[src/rtl/mem_arb_pkg.sv]
// Shared types and defaults for the unified fetch/data memory arbiter.
package mem_arb_pkg;

   typedef enum logic [1:0] {
      OWN_NONE  = 2'd0,
      OWN_FETCH = 2'd1,
      OWN_DATA  = 2'd2
   } owner_e;

   localparam int unsigned MAX_D_STREAK_DEFAULT = 4;

   // One-hot grant encoding: bit 0 = fetch, bit 1 = data
   localparam logic [1:0] GNT_NONE  = 2'b00;
   localparam logic [1:0] GNT_FETCH = 2'b01;
   localparam logic [1:0] GNT_DATA  = 2'b10;

endpackage

[src/rtl/arb_prio_sel.sv]
// Data-first priority select with a starvation override for fetch.
module arb_prio_sel
   import mem_arb_pkg::*;
(
   input  logic       f_req,
   input  logic       d_req,
   input  logic       streak_full,
   output logic [1:0] gnt
);

   // Fetch wins only when alone or when data has used up its streak allowance
   always_comb begin
      gnt = GNT_NONE;
      if (f_req && (streak_full || !d_req)) begin
         gnt = GNT_FETCH;
      end else if (d_req) begin
         gnt = GNT_DATA;
      end else begin
         gnt = GNT_NONE;
      end
   end

endmodule

[src/rtl/unified_mem_arbiter.sv]
// Arbitrates a fetch port and a memory-stage port onto one single-cycle memory.
module unified_mem_arbiter
   import mem_arb_pkg::*;
#(
   parameter int DATA_WIDTH   = 32,
   parameter int MAX_D_STREAK = MAX_D_STREAK_DEFAULT
) (
   input  logic                  clk,
   input  logic                  rst,
   input  logic                  f_req,
   input  logic [DATA_WIDTH-1:0] f_addr,
   output logic                  f_gnt,
   output logic                  f_rvalid,
   output logic [DATA_WIDTH-1:0] f_rdata,
   input  logic                  d_req,
   input  logic                  d_we,
   input  logic                  d_byte,
   input  logic [DATA_WIDTH-1:0] d_addr,
   input  logic [DATA_WIDTH-1:0] d_wdata,
   output logic                  d_gnt,
   output logic                  d_rvalid,
   output logic [DATA_WIDTH-1:0] d_rdata,
   output logic                  mem_req,
   output logic                  mem_we,
   output logic                  mem_byte,
   output logic [DATA_WIDTH-1:0] mem_addr,
   output logic [DATA_WIDTH-1:0] mem_wdata,
   input  logic [DATA_WIDTH-1:0] mem_rdata,
   output logic                  stall_f,
   output logic                  stall_m
);

   localparam int SW = $clog2(MAX_D_STREAK + 1);

   logic [1:0]    sel_s;
   logic          f_gnt_s;
   logic          d_gnt_s;
   logic          streak_full_s;
   owner_e        owner_r;
   owner_e        owner_nxt_s;
   logic [SW-1:0] streak_r;
   logic [SW-1:0] streak_nxt_s;

   assign streak_full_s = (streak_r == SW'(MAX_D_STREAK));

   arb_prio_sel u_prio_sel (
      .f_req       (f_req),
      .d_req       (d_req),
      .streak_full (streak_full_s),
      .gnt         (sel_s)
   );

   // Grants are forced low while reset is held so nothing reaches memory
   assign f_gnt_s = rst & sel_s[0];
   assign d_gnt_s = rst & sel_s[1];

   // Next owner of the in-flight read and next data-streak count
   always_comb begin
      owner_nxt_s  = OWN_NONE;
      streak_nxt_s = streak_r;
      if (f_gnt_s) begin
         owner_nxt_s = OWN_FETCH;
      end else if (d_gnt_s && !d_we) begin
         owner_nxt_s = OWN_DATA;
      end else begin
         owner_nxt_s = OWN_NONE;
      end
      if (!f_req || f_gnt_s) begin
         streak_nxt_s = SW'(0);
      end else if (d_gnt_s && !streak_full_s) begin
         streak_nxt_s = streak_r + SW'(1);
      end else begin
         streak_nxt_s = streak_r;
      end
   end

   // Owner and streak registers; reset discards any read in flight
   always_ff @(posedge clk or negedge rst) begin
      if (!rst) begin
         owner_r  <= OWN_NONE;
         streak_r <= SW'(0);
      end else begin
         owner_r  <= owner_nxt_s;
         streak_r <= streak_nxt_s;
      end
   end

   assign f_gnt     = f_gnt_s;
   assign d_gnt     = d_gnt_s;
   assign mem_req   = f_gnt_s | d_gnt_s;
   assign mem_we    = d_gnt_s & d_we;
   assign mem_byte  = d_gnt_s & d_byte;
   assign mem_addr  = d_gnt_s ? d_addr : f_addr;
   assign mem_wdata = d_gnt_s ? d_wdata : {DATA_WIDTH{1'b0}};

   assign f_rvalid  = (owner_r == OWN_FETCH);
   assign d_rvalid  = (owner_r == OWN_DATA);
   assign f_rdata   = mem_rdata;
   assign d_rdata   = mem_rdata;

   assign stall_f   = rst & f_req & ~f_gnt_s;
   assign stall_m   = rst & d_req & ~d_gnt_s;

endmodule

[config.mk]
export PLATFORM = ihp-sg13g2
export DESIGN_NAME = unified_mem_arbiter
export DESIGN_NICKNAME = d
export VERILOG_FILES = /design/src/rtl/mem_arb_pkg.sv /design/src/rtl/arb_prio_sel.sv /design/src/rtl/unified_mem_arbiter.sv
export SDC_FILE = /design/constraint.sdc
export NUM_CORES = 1
export LEC_CHECK = 0
export BUFFER_PORTS_ARGS = -buffer_cell sg13g2_buf_2
export CELL_PAD_IN_SITES_DETAIL_PLACEMENT = 1
export CELL_PAD_IN_SITES_GLOBAL_PLACEMENT = 1
export CORE_MARGIN = 22
export CORE_UTILIZATION = 16
export CTS_CLUSTER_SIZE = 8
export DETAILED_ROUTE_END_ITERATION = 12
export PLACE_DENSITY_LB_ADDON = 0.1
export SLEW_MARGIN = 20
export SYNTH_ARGS = -nofsm -noshare
export SYNTH_HDL_FRONTEND = slang
export SYNTH_SLANG_ARGS = --single-unit
[constraint.sdc]
create_clock -name clk -period 2.4 [get_ports clk]
set_input_delay 0.72 -clock clk [delete_from_list [all_inputs] [get_ports clk]]
set_output_delay 0.72 -clock clk [all_outputs]
set_load 0.01 [all_outputs]
* Yosys cells after proc, flatten, opt, wreduce, memory -nomap -nowiden
Cells that the tools add are included.
Word-level totals: word-level logic and storage cells 35, bits of input ports 134, output and inout port bits 137, register bits after elaboration 5
Operators by class: reductions and logical operators 10, eq/ne operators 3, multiplexer cells 8, add/sub/neg operators 1, bitwise gates (word level) 11
Operator list (count):
- 32-bit two-way mux | 2
- 1-bit bitwise AND | 8
- 2-bit two-way mux | 4
- 3-bit two-way mux | 2
- 1-bit zero test | 4
- 3-bit by 1-bit adder with 3-bit output (second input constant) | 1
- 3-bit == test (second input constant) | 1
- 1-bit logical AND | 3
- 2-bit by 1-bit == test with 1-bit output (second input constant) | 1
- 2-bit == test (second input constant) | 1
- 1-bit logical OR | 2
- 1-bit NOT | 2
- 2-bit nonzero test | 1
- 1-bit bitwise OR | 1

* Logic depth before layout (Yosys ltp)
Gate-level depths: netlist of the first run.
depth in word-level cells 8, gate-level depth with buffers 5, depth with buffers taken out 3

* Hierarchy
A second synthesis of the first run with hierarchy kept.
Unflattened totals: cell total of the unflattened synthesis 170, area total of the unflattened synthesis 2099.3 um^2
By module, submodules not included:
- unified_mem_arbiter | times used 1, sequential area each 244.9 um^2, area each 2066.6 um^2, cells an instance 166
- arb_prio_sel | times used 1, sequential area each 0.0 um^2, area each 32.7 um^2, cells an instance 4

* Worst setup path before layout of the first run
OpenSTA, ideal clock, no wires.
path type input to output, from input port f_req, to output port mem_addr[27], slack 395 ps, cell stages on the path 4, buffers on the path 1, arrival time 1285 ps, data required time 1680 ps, path through nor2b_1 > a21oi_2 > buf_4 > mux2_1
On the way: word-level cells in the longest chain between the ends 4
RTL lines:
- start, declared | line unified_mem_arbiter.sv:10 | input logic f_req,
- 1-bit logical AND | line arb_prio_sel.sv:14 | if (f_req && (streak_full || !d_req)) begin
- 2-bit two-way mux | line arb_prio_sel.sv:14
- 1-bit bitwise AND | line unified_mem_arbiter.sv:55 | assign d_gnt_s = rst & sel_s[1];
- 32-bit two-way mux | line unified_mem_arbiter.sv:93 | assign mem_addr = d_gnt_s ? d_addr : f_addr;
- end, declared | line unified_mem_arbiter.sv:26 | output logic [DATA_WIDTH-1:0] mem_addr,
Every way passes these cells.

* Worst setup path in the final report of the first run
from input port d_req, to output port mem_wdata[17]
On the way: word-level cells in the longest chain between the ends 6, elaborated cells between the ends (all ways) 7, those cells by class mux: 3; bitwise: 1; reduce/logical: 3
RTL lines:
- start, declared | line unified_mem_arbiter.sv:15 | input logic d_req,
- 1-bit zero test | line arb_prio_sel.sv:14
- 1-bit logical OR | line arb_prio_sel.sv:14
- 1-bit logical AND | line arb_prio_sel.sv:14
- 2-bit two-way mux * | line arb_prio_sel.sv:14
- 1-bit bitwise AND * | line unified_mem_arbiter.sv:55
- 32-bit two-way mux * | line unified_mem_arbiter.sv:94 | assign mem_wdata = d_gnt_s ? d_wdata : {DATA_WIDTH{1'b0}};
- end, declared | line unified_mem_arbiter.sv:27 | output logic [DATA_WIDTH-1:0] mem_wdata,
Mark *: on every way between the ends. The rest lies on a longest branch, timed or not.

==> results of run 1 <==
## where the power goes
group	internal (mW)	switching (mW)
sequential	0.116	0.00176
clock	0.0467	0.0211
combinational	0.117	0.0769
total	0.279	0.0998
## placed cells by master (no fill, tap or decap)
master,n
a21oi_2,1
nand2b_1,1
nor2_1,1
nor2b_1,7
buf_1,4
buf_2,177
dfrbpq_1,5
a21oi_1,4
and2_1,35
nor2b_2,1
nand2_1,2
nand4_1,2
buf_8,2
nand2_2,1
inv_1,5
xor2_1,1
a22oi_1,1
mux2_1,32
or3_1,1
nand3_1,1
o21ai_1,2
buf_4,5
## flip-flops by register name (all words and copies together) (netlist names)
name	count
owner_r	2
streak_r	3
## cell type report
type                       instances  area [µm²]  share of cell area
timing repair buffer             185        1711              0.5379
multi-input combinational         93        1154              0.3628
sequential                         5       244.9             0.07701
clock buffer                       3       43.55             0.01369
inverter                           4       21.77            0.006845
clock inverter                     1       5.443            0.001711
## metal layers
metal / GRT usage / share of wire
Metal5: 0 / 0
Metal4: 0.0009524 / 0.0031
Metal3: 0.08698 / 0.51
Metal2: 0.1128 / 0.48
## through the flow
stage / utilization / area (µm²) / instances / total power [mW]
after CTS: 0.2583 / 3181 / 291 / 0.3843
after floorplan: - / 2027 / 173 / 0.2343
after global routing: 0.2583 / 3181 / 291 / 0.3994
final: 0.2583 / 3181 / 291 / 0.3795
after global placement: 0.2543 / 3132 / 287 / 0.3154
after detailed placement: 0.2543 / 3132 / 287 / 0.3147
## how the worst min path moves through the flow
stage                             from                       to  slack, ps  depth (start not counted)
6_report       streak_r[1]$_DFFE_PN0P_  streak_r[1]$_DFFE_PN0P_        360                          2
3_3_place_gp   streak_r[1]$_DFFE_PN0P_  streak_r[1]$_DFFE_PN0P_        360                          2
5_1_grt        streak_r[1]$_DFFE_PN0P_  streak_r[1]$_DFFE_PN0P_        390                          2
2_1_floorplan  streak_r[1]$_DFFE_PN0P_  streak_r[1]$_DFFE_PN0P_        320                          2
4_1_cts        streak_r[1]$_DFFE_PN0P_  streak_r[1]$_DFFE_PN0P_        370                          2
3_5_place_dp   streak_r[1]$_DFFE_PN0P_  streak_r[1]$_DFFE_PN0P_        360                          2
## critical path, stage by stage
cell	delay (ps)
buf_2	100
nand2_2	70
a21oi_2	80
buf_2	150
buf_1	170
and2_1	130
buf_2	90
## cells in the mapped netlist
cell type,number
buf_1,64
and2_1,35
mux2_1,32
nor2b_1,7
buf_8,5
dfrbpq_1,5
a21oi_1,4
inv_1,4
nand2_1,2
nand4_1,2
o21ai_1,2
a21oi_2,1
a22oi_1,1
buf_2,1
buf_4,1
nand2_2,1
nand2b_1,1
nand3_1,1
nor2_1,1
nor2b_2,1
or3_1,1
xor2_1,1
## logic make-up after synthesis
group	count (synthesis)	share of synthesized area
AOI/OAI and AO/OA	8	0.03937
buffers and inverters	75	0.3098
and+or+nand+nor	52	0.2364
muxes	32	0.2865
DFF	5	0.1209
xor gates and xnor gates	1	0.007162
==> impl_metrics.yaml, run 1 <==
detailed_routing:
  routedWlPerCell_um: 33.17
  drtAntennaViolNets: 0
  drt-total-wl_um: 9652
  wl_metal2_um: 4667
  via_per_inst: 4.742
  drt_iter0_drc: 30
  route.metal4.wl_um: 30
  route.detailed.drc: 0
  vias: 1380
  metal3_length_um: 4954
  first_pass_iters: 4
logic_synthesis:
  avgSynthCellArea_um2: 11.71
  synth_warnings: 1
  syn-cell-area_mm2: 0.002027
  syn-instance-count: 173
  synth_nets: 307
  synth.distinct_cells: 22
  synth_seq_area_share: 0.1209
  yosys.area.top_type: "mux2_1"
  synth_seq_cells: 5
  synthTopCellsByArea: "mux2_1 29%, buf_1 23%, and2_1 16%, dfrbpq_1 12%, buf_8 5.8%"
  synth_top_area_frac: 0.2865
placement:
  routabilityCongestion: 0.6125
  dp_slack_ps: 147.1
  detailed_place_hpwl_um: 8995
  io_buffer_count: 174
cells_and_area:
  fillers: 987
  nNetsFinal: 426
  syn_to_final_growth_pct: 56.94
  drive_above_1_share: 0.6426
  n_antenna_cell: 0
worst_setup_path:
  crit_path_end: "mem_wdata[17]"
  worstSetupPathType: "in2out"
  worstSetupStartpointType: "input pin"
  arrival_ps: 1520
  critPathMaxFanout: 8
  reg2reg_to: "owner_r[1]$_DFF_PN0_"
  crit_path_start: "d_req"
  crit_required_ps: 1680
  r2r.worst_path.cells: 4
  r2r-start: "streak_r[0]$_DFFE_PN0P_"
  r2r_slack_ps: 1590
  worstSetupEndpointType: "output port"
grt:
  grt_pass1_vias: 1505
  grt_max_degree: 9
  grt_overflow: 0
  grt_pass1_wl_um: 12630
  antenna_found_initial: 0
  groute.usage.overall: 0.04945
cts:
  cts-root-buf: "buf_4"
  cts_tree: "done"
  clock_latency_ps: 160
  clockBufferDepth: 2
  postCtsSetupRepairBufs: 0
  cts_resized: 0
  path_clk_slew_ps: 30
  h-tree-depth: 1
  numCtsBuffers: 3
  cts_sinks: 5
  postCtsHoldBufs: 0
timing:
  rsz0062_at_grt: "false"
  min_period_over_period: 0.9332
  slew_headroom: 0.9252
  setup_viol: 0
  setup-tns-final_ps: 0
  hold_viol: 0
  slew_viol_final: 0
  finClkSkew_ps: 1.801
  setup_slack_ps: 160.3
  timing.hold.ws_ps: 362.1
  fmax_mhz: 446.5
  fanout_violations: 0
  worst_pin_slew_ps: 187.7
  fin_crit_ps: 2240
flow_run:
  max-cap-violations: 0
floorplan:
  die_x_um: 156.5
  start_util: 0.1646
  dieHeight_um: 156.5
  row_count: 29
  coreArea_mm2: 0.01231
  n_tap_cell: 0
  die_area_mm2: 0.02451
  io_pins: 271
status:
  run_status: "complete, no violations"
power:
  total_leakage_power_nw: 561.9
  ir_drop_mv: 2.951
  power_density_mw_per_mm2: 119.3
worst_hold_path:
  hold_class: "reg2reg"
No activity file was read; power rests on OpenSTA's default activity.
==> run 2, diff against run 1 <==
- ABC_AREA: default -> 1
- CORE_UTILIZATION: 16 -> 17
==> run 2 against run 1 <==
Net effect:
- die area increased by 3.0%
- total power increased by 6.6%
- sequential share of layout area decreased by 0.72 points
- final cell count increased by 27%
- count of clock-buffer cells in the layout unchanged
- worst hold slack got worse by 27 ps
- non-clock buffer count increased by 16
- wire length increased by 10%
- global-route usage increased by 0.50 points
- first-iteration DRC count increased to 3.0 times the previous value
- sequential power about the same
- critical path type unchanged
- critical endpoint is now mem_wdata[22]
- highest routed layer unchanged
==> impl_metrics.yaml, run 2 <==
status:
  run_status: "complete, no violations"
floorplan:
  coreArea_mm2: 0.01301
  io_pins: 271
  n_tap_cell: 0
  die_area_mm2: 0.02525
  row_count: 30
  dieHeight_um: 158.9
  start_util: 0.1725
  die_x_um: 158.9
detailed_routing:
  vias: 1702
  metal3_length_um: 3900
  route.detailed.drc: 0
  first_pass_iters: 4
  via_per_inst: 4.612
  wl_metal2_um: 6681
  drt_iter0_drc: 91
  route.metal4.wl_um: 56
  drt-total-wl_um: 10640
  routedWlPerCell_um: 28.83
  drtAntennaViolNets: 0
cts:
  clockBufferDepth: 2
  cts_sinks: 5
  cts-root-buf: "buf_4"
  cts_resized: 0
  cts_tree: "done"
  path_clk_slew_ps: 30
  postCtsSetupRepairBufs: 0
  h-tree-depth: 1
  clock_latency_ps: 160
  numCtsBuffers: 3
  postCtsHoldBufs: 0
grt:
  antenna_found_initial: 0
  grt_pass1_wl_um: 15120
  grt_pass1_vias: 1889
  grt_overflow: 0
  grt_max_degree: 9
  groute.usage.overall: 0.05445
logic_synthesis:
  syn-cell-area_mm2: 0.002244
  yosys.area.top_type: "nand2_1"
  synth_top_area_frac: 0.2296
  synth_warnings: 1
  synth.most_common_cell: "nand2_1"
  synth.distinct_cells: 17
  syn-instance-count: 242
  synthTopCellsByArea: "nand2_1 23%, buf_1 23%, nand3_1 13%, dfrbpq_1 11%, nor2b_2 10%"
  synth_nets: 376
  synthFlopType: "dfrbpq_1"
  avgSynthCellArea_um2: 9.274
  synth_seq_cells: 5
  synth_top_cells_by_count: "71 x nand2_1, 70 x buf_1, 33 x nand3_1"
  synth_seq_area_share: 0.1091
worst_setup_path:
  r2r_slack_ps: 1450
  worstSetupPathType: "in2out"
  worstSetupEndpointType: "output port"
  critPathMaxFanout: 8
  arrival_ps: 1540
  crit_required_ps: 1680
  worstSetupStartpointType: "input pin"
flow_run:
  max-cap-violations: 0
power:
  p_seq_frac: 0.294
  p_clk_frac: 0.172
  total_leakage_power_nw: 577.8
  switching_share: 0.2947
  comb_power_share: 0.534
  p_switching_mw: 0.1193
  p_int_mw: 0.2848
  power_density_mw_per_mm2: 115.4
  ir_drop_mv: 3.490
timing:
  slew_viol_final: 0
  rsz0062_at_grt: "false"
  worst_pin_slew_ps: 237.9
  slew_headroom: 0.9051
  min_period_over_period: 0.9428
  fmax_mhz: 441.9
  fin_crit_ps: 2263
  fanout_violations: 0
  finClkSkew_ps: 0.3162
  setup-tns-final_ps: 0
  hold_viol: 0
  timing.hold.ws_ps: 335.1
  setup_viol: 0
placement:
  detailed_place_hpwl_um: 9828
  routabilityCongestion: 0.5927
  io_buffer_count: 174
worst_hold_path:
  hold_class: "reg2reg"
cells_and_area:
  nNetsFinal: 504
  fillers: 1076
  largest_register: "streak_r"
  final_common_cell: "buf_2"
  syn_to_final_growth_pct: 56.27
  top_regs: "streak_r: 3 flops, owner_r: 2 flops"
  drive_above_1_share: 0.5637
  largest_register_ffs: 3
  n_antenna_cell: 0
  final_cell_mix: "181 x buf_2, 71 x nand2_1, 33 x nand3_1"
[run 2: cell types whose count changed after synthesis, sizes merged, moves of 3 or more]
cell   before  now
nand2       3   72
and2       35    0
mux2       32    0
nand3       1   33
nor2b       8   38
buf        71   78
a21oi       5    2
nor2        1    4
[run 2: logic make-up after synthesis]
logic type	count (synthesis)	synth area share
XOR/XNOR	2	0.01293
flip-flops	5	0.1091
AND/OR/NAND/NOR	148	0.5707
AO/OA/AOI/OAI	3	0.01213
buffers and inverters	84	0.2951
[run 2: layer usage]
metal / vias to the layer above / GRT usage / share of wire
Metal5: - / 0 / 0
Metal4: 0 / 0.0008957 / 0.0053
Metal1: 940 / - / -
Metal3: 8 / 0.07357 / 0.37
Metal2: 754 / 0.1535 / 0.63
[run 2: worst max-delay path, stage by stage]
cell and delay, ps:
buf_2 60, nand2_1 90, inv_1 80, nand2_2 120
buf_8 110, buf_1 180, nor2b_2 80, buf_2 100
[run 2: metrics by stage]
stage                     setup WS (ps)  total power [mW]    util  area, µm²  cells
after detailed placement          99.75            0.3412  0.2658       3458    365
final                             137.2            0.4047  0.2696       3507    369
after CTS                         101.2            0.4115  0.2696       3507    369
after global routing              12.33            0.4335  0.2696       3507    369
after global placement            130.6            0.3393  0.2658       3458    365
after floorplan                   439.0            0.2471       -       2244    242
[run 2: final timing paths]
path | startpoint | end | cells past startpoint
min in group asynchronous | rst | owner_r[0]$_DFF_PN0_ | 2
setup / recovery | d_req | mem_wdata[22] | 8
max in group asynchronous | rst | streak_r[0]$_DFFE_PN0P_ | 2
hold reg to reg | streak_r[2]$_DFFE_PN0P_ | streak_r[2]$_DFFE_PN0P_ | 2
hold / removal | streak_r[2]$_DFFE_PN0P_ | streak_r[2]$_DFFE_PN0P_ | 2
setup reg to reg | streak_r[0]$_DFFE_PN0P_ | owner_r[1]$_DFF_PN0_ | 8
[run 2: final cells by class]
class	count	area, µm²	area share
Timing Repair Buffer	201	1843	0.5256
Inverter	6	32.66	0.009312
Clock buffer	3	43.55	0.01242
Sequential cell	5	244.9	0.06984
Clock inverter	1	5.443	0.001552
Multi-Input combinational cell	153	1337	0.3813
[run 2: power by group through the flow]
| stage | logic [mW] | clock network (mW) | registers, mW |
|---|---|---|---|
| after CTS | 0.222 | 0.0706 | 0.119 |
| after detailed placement | 0.221 | 0 | 0.120 |
| after global placement | 0.220 | 0 | 0.120 |
| after floorplan | 0.128 | 0 | 0.120 |
| final | 0.216 | 0.0697 | 0.119 |
| after global routing | 0.239 | 0.0755 | 0.119 |
==> run 3, diff against run 2 <==
- BUFFER_PORTS_ARGS: -buffer_cell sg13g2_buf_2 -> default
- CORE_UTILIZATION: 17 -> 39
- DONT_BUFFER_PORTS: default -> 1
==> run 3 against run 2 <==
Net effect:
- sequential power about the same
- clock skew about the same
- final cell count down 49%
- critical path depth down 2
- clock power about the same
- sequential cell count unchanged
- critical path type unchanged
- critical endpoint is now mem_wdata[3]
- largest power group is now sequential cells
==> impl_metrics.yaml, run 3 (synthesis results as in run 2) <==
status:
  run_status: "complete, no violations"
cells_and_area:
  top_regs: "streak_r: 3 flops, owner_r: 2 flops"
  syn_to_final_growth_pct: -18.11
  largest_register: "streak_r"
  n_antenna_cell: 0
  fin_area_mm2: 0.001838
  largest_register_ffs: 3
  nNetsFinal: 324
  drive_above_1_share: 0.1429
  final_common_cell: "nand2_1"
  final_cell_mix: "71 x nand2_1, 33 x nand3_1, 20 x nor2b_1"
cts:
  postCtsHoldBufs: 0
  clock_latency_ps: 160
  path_clk_slew_ps: 30
  numCtsBuffers: 3
  cts_tree: "done"
  clockBufferDepth: 2
  cts_sinks: 5
  h-tree-depth: 1
  postCtsSetupRepairBufs: 0
  cts_resized: 0
  cts-root-buf: "buf_4"
power:
  p_seq_frac: 0.397
  p_int_mw: 0.2067
  total_leakage_power_nw: 207.8
  comb_power_share: 0.370
  ir_drop_mv: 0.3205
  p_clk_frac: 0.232
  p_switching_mw: 0.09223
  power_density_mw_per_mm2: 162.7
  switching_share: 0.3083
detailed_routing:
  first_pass_iters: 4
  vias: 1105
  drt-total-wl_um: 7907
  route.detailed.drc: 0
  routedWlPerCell_um: 41.84
  drtAntennaViolNets: 0
  via_per_inst: 5.847
  drt_iter0_drc: 29
floorplan:
  die_x_um: 119.9
  coreArea_mm2: 0.005412
  start_util: 0.4147
  row_count: 19
  io_pins: 271
  n_tap_cell: 0
  dieHeight_um: 119.9
  die_area_mm2: 0.01437
timing:
  setup_viol: 0
  finClkSkew_ps: 0.7450
  slew_viol_final: 0
  fin_crit_ps: 2158
  fanout_violations: 0
  worst_pin_slew_ps: 199.4
  rsz0062_at_grt: "false"
  slew_headroom: 0.9205
  min_period_over_period: 0.8992
  hold_viol: 0
  setup-tns-final_ps: 0
  fmax_mhz: 463.4
worst_setup_path:
  crit_path_end: "mem_wdata[3]"
  reg2reg_to: "owner_r[1]$_DFF_PN0_"
  critPathMaxFanout: 8
  crit_buf_inv: 2
  path_delay_family: "simple AND/OR/NAND/NOR gates"
  crit_cells: 6
  r2r-start: "streak_r[0]$_DFFE_PN0P_"
  worstSetupStartpointType: "input pin"
  worstSetupEndpointType: "output port"
  arrival_ps: 1440
  worstSetupPathType: "in2out"
  critical-path-max-stage-delay_ps: 160
  r2r_slack_ps: 1410
  r2r.worst_path.cells: 7
  crit_chain: "nand2_1 -> nand2_1 -> nand2_2 -> buf_1 -> buf_1 -> nor2b_1"
  crit_path_top_delay_cell: "buf_1"
  crit_required_ps: 1680
  crit_path_start: "d_req"
grt:
  grt_max_degree: 10
  grt_overflow: 0
  grt_pass1_vias: 1230
  antenna_found_initial: 0
  grt_pass1_wl_um: 10650
  groute.usage.overall: 0.07120
worst_hold_path:
  hold_class: "reg2reg"
  hold_start: "streak_r[2]$_DFFE_PN0P_"
placement:
  routabilityCongestion: 0.6565
  io_buffer_count: 0
  detailed_place_hpwl_um: 7340
  place_area_mm2: 0.001789
flow_run:
  max-cap-violations: 0
run 3: cell count changes in the layout (fill, tap and decap cells not counted), sizes merged:
cell	change
buf	-180
run 3: cell type report:
| type | instances | area (µm²) |
|---|---|---|
| clock buffers | 3 | 43.55 |
| clock inverters | 1 | 5.443 |
| fillers | 461 | 3574 |
| inverters | 6 | 32.66 |
| multi-input cells | 153 | 1337 |
| flip-flops and latches | 5 | 244.9 |
| repair buffers | 21 | 174.2 |
run 3: power by group through the flow:
stage | combinational [mW] | clock, mW | sequential (mW)
after floorplan | 0.128 | 0 | 0.120
after detailed placement | 0.113 | 0 | 0.120
final | 0.111 | 0.0694 | 0.119
after CTS | 0.113 | 0.0712 | 0.119
after global routing | 0.124 | 0.0743 | 0.119
after global placement | 0.111 | 0 | 0.120
run 3: worst min path at each step:
stage	end	slack (ps)	cells past startpoint
CTS	streak_r[2]$_DFFE_PN0P_	340	2
global placement	streak_r[2]$_DFFE_PN0P_	330	2
detailed placement	streak_r[2]$_DFFE_PN0P_	330	2
floorplan	streak_r[2]$_DFFE_PN0P_	310	2
finish	streak_r[2]$_DFFE_PN0P_	330	2
global route	streak_r[2]$_DFFE_PN0P_	380	2
run 3: worst min-delay path, delay by kind of cell, from the launching register on:
kind / cells / cell delay (ps)
xor gates and xnor gates: 1 / 80
DFF: 1 / 180
and+or+nand+nor: 1 / 40
run 3: through the flow:
stage | worst slack, ps | instances | util | hold WS [ps] | power [mW]
floorplan | 439.0 | 242 | - | 309.4 | 0.2471
global placement | 249.6 | 185 | 0.3305 | 330.3 | 0.2313
detailed placement | 214.3 | 185 | 0.3305 | 330.0 | 0.2331
CTS | 211.5 | 189 | 0.3396 | 339.1 | 0.3036
global route | 119.9 | 189 | 0.3396 | 375.7 | 0.3170
finish | 241.9 | 189 | 0.3396 | 334.1 | 0.2991
run 3: per-layer routing:
metal	wire, µm	up-vias	share of wire	global-route usage
Metal1	-	581	-	-
Metal2	3650	509	0.46	0.1584
Metal3	4206	15	0.53	0.1272
Metal4	51	0	0.0064	0.003020
Metal5	0	-	0	0
